--- config.mk ---
export PLATFORM = ihp-sg13g2
export DESIGN_NAME = bus_arbiter
export DESIGN_NICKNAME = d
export VERILOG_FILES = /design/src/rtl/bus_arbiter_pkg.sv /design/src/rtl/bus_arbiter_timeout_cnt.sv /design/src/rtl/bus_arbiter.sv
export SDC_FILE = /design/constraint.sdc
export NUM_CORES = 1
export LEC_CHECK = 0
export BUFFER_PORTS_ARGS = -buffer_cell sg13g2_buf_2
export CORE_MARGIN = 24
export CORE_UTILIZATION = 35
export DETAILED_ROUTE_END_ITERATION = 8
export GPL_ROUTABILITY_DRIVEN = 0
export SLEW_MARGIN = 25
export SYNTH_ARGS = -nofsm -noshare
export SYNTH_HDL_FRONTEND = slang
export SYNTH_SLANG_ARGS = --single-unit
--- constraint.sdc ---
create_clock -name clk -period 2.25 [get_ports clk]
set_input_delay 0.5625 -clock clk [delete_from_list [all_inputs] [get_ports clk]]
set_output_delay 0.5625 -clock clk [all_outputs]
set_load 0.05 [all_outputs]
--- src/rtl/bus_arbiter_pkg.sv ---
// Shared definitions for the two-master memory bus arbiter.
package bus_arbiter_pkg;

  // Widths inherited from the core's register and instruction-address buses.
  localparam int REG_BUS_W       = 32;
  localparam int INST_ADDR_BUS_W = 32;

  // Instruction fetches always read a full word.
  localparam logic [3:0] BUS_SEL_ALL = 4'b1111;

  // Width of the no-acknowledge watchdog counter.
  localparam int TIMEOUT_W = 8;

  typedef enum logic [1:0] {
    ARB_IDLE     = 2'd0,
    ARB_MEM_BUSY = 2'd1,
    ARB_IF_BUSY  = 2'd2,
    ARB_IF_DROP  = 2'd3
  } arb_state_e;

endpackage

--- src/rtl/bus_arbiter_timeout_cnt.sv ---
// Watchdog counter for one bus transaction: counts enabled cycles and flags
// the cycle in which the count would reach the limit (limit 0 disables it).
module bus_timeout_cnt
  import bus_arbiter_pkg::*;
(
  input  logic                 clk,
  input  logic                 rst,
  input  logic                 clr,
  input  logic                 en,
  input  logic [TIMEOUT_W-1:0] limit,
  output logic                 hit
);

  logic [TIMEOUT_W-1:0] cnt_reg;
  logic [TIMEOUT_W:0]   cnt_inc;

  assign cnt_inc = {1'b0, cnt_reg} + (TIMEOUT_W+1)'(1);
  assign hit     = en && (limit != '0) && (cnt_inc == {1'b0, limit});

  // Count waiting cycles; clearing has priority over counting.
  always_ff @(posedge clk or negedge rst) begin
    if (!rst) begin
      cnt_reg <= '0;
    end else if (clr) begin
      cnt_reg <= '0;
    end else if (en) begin
      cnt_reg <= cnt_inc[TIMEOUT_W-1:0];
    end
  end

endmodule

--- src/rtl/bus_arbiter.sv ---
// Arbitrates one single-ported memory bus between instruction fetch and the
// MEM stage (MEM has fixed priority), with registered bus outputs, per-master
// stall requests, fetch flush and a no-acknowledge timeout.
module bus_arbiter
  import bus_arbiter_pkg::*;
#(
  parameter int ADDR_W      = INST_ADDR_BUS_W,
  parameter int DATA_W      = REG_BUS_W,
  parameter int TIMEOUT_CYC = 255
) (
  input  logic              clk,
  input  logic              rst,
  input  logic              if_req,
  input  logic [ADDR_W-1:0] if_addr,
  input  logic              flush,
  output logic [DATA_W-1:0] if_rdata,
  output logic              if_ack,
  output logic              stall_req_if,
  input  logic              mem_req,
  input  logic              mem_we,
  input  logic [3:0]        mem_sel,
  input  logic [ADDR_W-1:0] mem_addr,
  input  logic [DATA_W-1:0] mem_wdata,
  output logic [DATA_W-1:0] mem_rdata,
  output logic              mem_ack,
  output logic              stall_req_mem,
  output logic              bus_req,
  output logic              bus_we,
  output logic [3:0]        bus_sel,
  output logic [ADDR_W-1:0] bus_addr,
  output logic [DATA_W-1:0] bus_wdata,
  input  logic [DATA_W-1:0] bus_rdata,
  input  logic              bus_ack,
  output logic              bus_err
);

  localparam logic [TIMEOUT_W-1:0] TIMEOUT_LIMIT = TIMEOUT_W'(TIMEOUT_CYC);

  arb_state_e state_reg, state_next;

  logic              bus_req_reg, bus_we_reg, bus_err_reg;
  logic [3:0]        bus_sel_reg;
  logic [ADDR_W-1:0] bus_addr_reg;
  logic [DATA_W-1:0] bus_wdata_reg;
  logic              if_ack_reg, mem_ack_reg;
  logic [DATA_W-1:0] if_rdata_reg, mem_rdata_reg;

  logic busy, grant_mem, grant_if, done, abort, mem_finish, if_finish;
  logic to_en, to_clr, to_hit;

  bus_timeout_cnt u_timeout (
    .clk   (clk),
    .rst   (rst),
    .clr   (to_clr),
    .en    (to_en),
    .limit (TIMEOUT_LIMIT),
    .hit   (to_hit)
  );

  // State register.
  always_ff @(posedge clk or negedge rst) begin
    if (!rst) state_reg <= ARB_IDLE;
    else      state_reg <= state_next;
  end

  // Next-state: grant from IDLE, finish on ack or timeout, divert a flushed fetch.
  always_comb begin
    state_next = state_reg;
    case (state_reg)
      ARB_IDLE: begin
        if (grant_mem)     state_next = ARB_MEM_BUSY;
        else if (grant_if) state_next = ARB_IF_BUSY;
      end
      ARB_IF_BUSY: begin
        if (done || abort) state_next = ARB_IDLE;
        else if (flush)    state_next = ARB_IF_DROP;
      end
      default: begin
        if (done || abort) state_next = ARB_IDLE;
      end
    endcase
  end

  // Decode of grant/finish events and the combinational stall requests;
  // the ~ack terms stop a master being regranted in its own ack cycle.
  always_comb begin
    busy          = (state_reg != ARB_IDLE);
    grant_mem     = (state_reg == ARB_IDLE) && mem_req && !mem_ack_reg;
    grant_if      = (state_reg == ARB_IDLE) && !grant_mem && if_req && !if_ack_reg && !flush;
    done          = busy && bus_ack;
    to_en         = busy && !bus_ack;
    abort         = to_hit;
    to_clr        = !to_en || to_hit;
    mem_finish    = (state_reg == ARB_MEM_BUSY) && (done || abort);
    if_finish     = (state_reg == ARB_IF_BUSY) && (done || abort) && !flush;
    // Stalls are forced low while reset is asserted, like every other output.
    stall_req_mem = rst && mem_req && !mem_ack_reg;
    stall_req_if  = rst && if_req && !if_ack_reg && !flush;
  end

  // Bus request/fields latched on grant; acks, read data and error pulses on finish.
  always_ff @(posedge clk or negedge rst) begin
    if (!rst) begin
      bus_req_reg   <= 1'b0;
      bus_we_reg    <= 1'b0;
      bus_sel_reg   <= '0;
      bus_addr_reg  <= '0;
      bus_wdata_reg <= '0;
      bus_err_reg   <= 1'b0;
      if_ack_reg    <= 1'b0;
      mem_ack_reg   <= 1'b0;
      if_rdata_reg  <= '0;
      mem_rdata_reg <= '0;
    end else begin
      if_ack_reg  <= 1'b0;
      mem_ack_reg <= 1'b0;
      bus_err_reg <= abort;
      if (grant_mem) begin
        bus_req_reg   <= 1'b1;
        bus_we_reg    <= mem_we;
        bus_sel_reg   <= mem_sel;
        bus_addr_reg  <= mem_addr;
        bus_wdata_reg <= mem_wdata;
      end else if (grant_if) begin
        bus_req_reg   <= 1'b1;
        bus_we_reg    <= 1'b0;
        bus_sel_reg   <= BUS_SEL_ALL;
        bus_addr_reg  <= if_addr;
        bus_wdata_reg <= '0;
      end else if (done || abort) begin
        bus_req_reg <= 1'b0;
      end
      if (mem_finish) begin
        mem_ack_reg   <= 1'b1;
        mem_rdata_reg <= (done && !bus_we_reg) ? bus_rdata : '0;
      end
      if (if_finish) begin
        if_ack_reg   <= 1'b1;
        if_rdata_reg <= done ? bus_rdata : '0;
      end
    end
  end

  assign bus_req   = bus_req_reg;
  assign bus_we    = bus_we_reg;
  assign bus_sel   = bus_sel_reg;
  assign bus_addr  = bus_addr_reg;
  assign bus_wdata = bus_wdata_reg;
  assign bus_err   = bus_err_reg;
  assign if_ack    = if_ack_reg;
  assign if_rdata  = if_rdata_reg;
  assign mem_ack   = mem_ack_reg;
  assign mem_rdata = mem_rdata_reg;

endmodule

# Word level (Yosys, flattened, before mapping)
# Cells that the tools add are included.
[totals] ff_bits=147 input_bits=139 wordCells=75
[op_classes] n_reduce_logical=34 eq_ne=5 add_sub_neg=1 muxes=23
[op_table] cell="$mux W32" count=6
[op_table] cell="$logic_and A1 B1 Y1" count=18
[op_table] cell="$mux W8" count=2
[op_table] cell="$mux W2" count=5
[op_table] cell="$add A8 B1 Y9 const B" count=1
[op_table] cell="$eq A9 B8 Y1 const B" count=1
[op_table] cell="$mux W4" count=2
[op_table] cell="$logic_not A1 Y1" count=7
[op_table] cell="$mux W1" count=7
[op_table] cell="$reduce_bool A2 Y1" count=3
[op_table] cell="$reduce_bool A3 Y1" count=2
[op_table] cell="$pmux W2 S2" count=1
[op_table] cell="$ne A3 B2 Y1 const B" count=1
[op_table] cell="$ne A3 B3 Y1 const B" count=1
[op_table] cell="$reduce_and A3 Y1" count=1
[op_table] cell="$eq A2 B1 Y1 const B" count=1
[op_table] cell="$eq A2 B2 Y1 const B" count=1
[op_table] cell="$logic_not A2 Y1" count=1
[op_table] cell="$logic_or A1 B1 Y1" count=2

# Depth between registers and ports, before layout
[logic_depth] depth_word=11 ltp_mapped=8

# Cells and area by module
# From an unflattened synthesis, not the netlist that was laid out.
[hier_totals] cells_unflattened=822 hier_area_um2=14121.4
[by_module_without_submodules] module="bus_arbiter" instances=1 cells_per_inst=748 area_each_um2=13012.9
[by_module_without_submodules] module="bus_timeout_cnt" instances=1 cells_per_inst=74 area_each_um2=1108.6

# Worst setup path after synthesis
# OpenSTA, ideal clock, no wires.
[synth_timing] path_type="input -> output" start="input if_req" end="output stall_req_if" t_arrival_ps=995 n_path_buf=0 stages=3 slack_ps=693 path_cell_list="inv_1 nor3_1 and2_1"
[synth_via] elab_chain_cells=3
[synth_rtl] item="start: declaration" line="bus_arbiter.sv:13" rtl="input logic if_req,"
[synth_rtl] item="$logic_and A1 B1 Y1 (3 in a row)" line="bus_arbiter.sv:98" rtl="stall_req_if = rst && if_req && !if_ack_reg && !flush;"
[synth_rtl] item="end: declaration" line="bus_arbiter.sv:18" rtl="output logic stall_req_if,"
# No other way between the ends.

# Worst setup path after layout
# Same ends and word-level chain as after synthesis.

==> impl_metrics.csv <==
group,metric,value,unit
status,status,"finished with violations",
synthesis,synth_top_cell_by_area,"dfrbpq_1",
final_layout,num_antenna_cells,0,
routing,drt_iter0_markers,280,
critical_path,reg2reg_depth,5,
sta,skew,0.00644,ns
critical_path,r2r_slack,0.73,ns
final_layout,multi_input_area,3940,µm²
routing,routed_wl,31100,µm
routing,viasPerCell,5.50,
final_layout,seq_area,7200,µm²
final_layout,drive_gt1_frac,0.356,
clocking,numCtsBuffers,49,
critical_path,critPathRequiredTime,1.69,ns
grt,grt_usage,0.0751,
floorplanning,core,33600,µm²
clocking,cts_tree,"built",
final_layout,fin_area,16300,µm²
floorplanning,die_x,233,µm
critical_path,path_cells,"buf_2 -> inv_1 -> nor3_1 -> and2_1 -> buf_2",
hold_path,worstHoldStart,"bus_req",
final_layout,synthToLayoutAreaGrowth,35.3,%
sta,setup_tns,0,ns
sta,min_period_over_period,0.752,
clocking,clk_pin_slew,0.02,ns
synthesis,synth-simple-area-share,0.0978,
sta,rsz0062_at_grt,"false",
critical_path,critPathLaunchType,"input pin",
clocking,ctsResizeCount,0,
clocking,clock_latency,0.37,ns
critical_path,crit_fanout,3,
synthesis,synthCells,611,
clocking,clk_path_buf_depth,3,
final_layout,final_core_util,0.484,
sta,setup_viol,0,
synthesis,synth_flop_cell,"dfrbpq_1",
sta,drv_fanout,1,
sta,layout_min_cycle_time,1.69,ns
synthesis,synth_nets,750,
synthesis,muxShareOfSynthArea,0.0966,
synthesis,synth.yosys.seq_area_share,0.599,
hold_path,hp-class,"flip-flop to flip-flop",
critical_path,crit_arrival,1.13,ns
floorplanning,die-area,54500,µm²
status,violations,"fanout limit",
synthesis,ys_top_cells_by_area,"dfrbpq_1 60%, mux2_1 9.7%, a21o_1 6.9%, o21ai_1 5.1%, nand2_1 3.8%",
synthesis,netlist_area,12000,µm²
place,portBuffers,277,
hold_path,hold_path_end,"bus_req",
place,placed_area,14700,µm²
pwr,cellPowerDensity,809,nW/µm²
clocking,cts_root_buf,"buf_8",
sta,relSlewSlack,0.838,
clocking,cts_setup_buffers,0,
synthesis,yosys_warnings,1,
grt,grt_pass1_wl,45100,µm
hold_path,holdPathStages,2,
grt,grt_pass1_vias,5872,
sta,fin_ws,0.557,ns
routing,wl_metal3,13700,µm
sta,maxSlewViolCount,0,
critical_path,endpoint_kind,"primary output",
pwr,p_leak,1200,nW
routing,wl_metal4,397,µm
synthesis,synth_comb_area_leader,"compound AO/OA/AOI/OAI gates",
final_layout,layout_common_cells,"283 x buf_2, 147 x dfrbpq_1, 89 x inv_1",
final_layout,nFillCells,1983,
sta,hold_viol,0,
grt,antenna_found_initial,0,
critical_path,max_stage_delay,0.21,ns
routing,post_drt_wl_per_cell,31.4,µm
critical_path,worstReg2RegStart,"u_timeout.cnt_reg[2]",
floorplanning,num_tap_cells,0,
place,dp_hpwl,25300,µm
final_layout,final_nets,1117,
critical_path,r2r-end,"if_rdata[17]",
sta,tightest_slew,0.406,ns
synthesis,synth_compound_area_frac,0.129,
place,pre_cts_ws,0.387,ns
sta,timing.fmax,591,MHz
synthesis,syn_avg_cell_area,19.7,µm²
routing,dr_total_vias,5443,
floorplanning,rows,48,
grt,grt_overflow,0,
floorplanning,die_h,233,µm
critical_path,criticalPathCategory,"input pin to primary output",
floorplanning,io_pins,278,
run,maxCapViolCount,0,
critical_path,cp_common_cell,"buf_2",
clocking,ctsHoldBuffers,0,
synthesis,synth_top_cell_area_share,0.599,
clocking,cts.sinks,147,
final_layout,layout_commonest_cell,"buf_2",
synthesis,ys_ff_latch,147,
routing,drc,0,
routing,dr.pass1.iters,4,
grt,grt_max_degree,17,
clocking,cts_max_level,5,
floorplanning,initial_utilization,0.358,
pwr,ir_worst_vdd,13.5,mV
synthesis,synth_xor_xnor_area_share,0.00483,
synthesis,synth_cell_types,33,
routing,metal2Wirelength,17000,µm
critical_path,cp_slowest_cell,"nor3_1",
routing,antenna_left,0,
-- kinds of logic (layout without fill, tap and decap cells) --
group,count (synthesis),after routing
buf+inv,115,493
xor+xnor,4,4
compound gates,143,143
flops,147,147
simple gates,138,138
mux,64,64
-- power by group --
part | internal, mW | total, mW | switching, mW
clock network | 2.12 | 3.05 | 0.923
registers | 5.16 | 5.59 | 0.426
logic | 1.47 | 4.53 | 3.07
total | 8.75 | 13.2 | 4.41
-- cell usage after synthesis, types with 3 or more instances --
| cell | number |
|---|---|
| nand3_1 | 3 |
| a22oi_1 | 5 |
| dfrbpq_1 | 147 |
| buf_8 | 7 |
| buf_4 | 6 |
| inv_1 | 76 |
| a21oi_1 | 4 |
| buf_1 | 9 |
| buf_2 | 14 |
| nor2_1 | 11 |
| and2_1 | 36 |
| o21ai_1 | 68 |
| inv_2 | 3 |
| mux2_1 | 64 |
| a21o_1 | 65 |
| nand2_1 | 63 |
| nand2_2 | 6 |
| nor3_1 | 3 |
-- per-layer routing --
metal   GRT usage  vias to the layer above  share of wire
Metal1          -                     2863              -
Metal2      0.189                     2528           0.55
Metal3      0.119                       52           0.44
Metal4          0                        0          0.013
Metal5          0                        -              0
-- worst max path at each step --
stage                       start       endpoint  slack [ns]  cells past startpoint
after detailed placement   if_req  bus_wdata[15]        0.39                      7
final                      if_req   stall_req_if        0.56                      5
after floorplan            if_req   stall_req_if        0.69                      3
after CTS                  if_req   stall_req_if        0.55                      5
after global placement    mem_req  bus_wdata[30]        0.49                      7
after global routing       if_req   stall_req_if        0.49                      5
-- stage by stage --
| stage | instances | total power [mW] | hold WS [ns] |
|---|---|---|---|
| 2_1_floorplan | 611 | 8.64 | 0.293 |
| 4_1_cts | 989 | 13.3 | 0.293 |
| 3_3_place_gp | 927 | 10.1 | 0.282 |
| 3_5_place_dp | 927 | 10.2 | 0.285 |
| 5_1_grt | 989 | 13.7 | 0.309 |
| 6_report | 989 | 13.2 | 0.285 |
-- cell type report --
class | count | area share
flip-flops and latches | 147 | 0.443
multi-input cells | 349 | 0.242
repair buffers | 352 | 0.191
clock buffers | 49 | 0.0925
inverters | 79 | 0.0268
clock inverters | 13 | 0.00435
-- worst max-delay path, delay by kind of cell --
family / cells / cell delay, ns
buffers and inverters: 3 / 0.22
and+or+nand+nor: 2 / 0.35
Power figures use the tool's default switching activity.
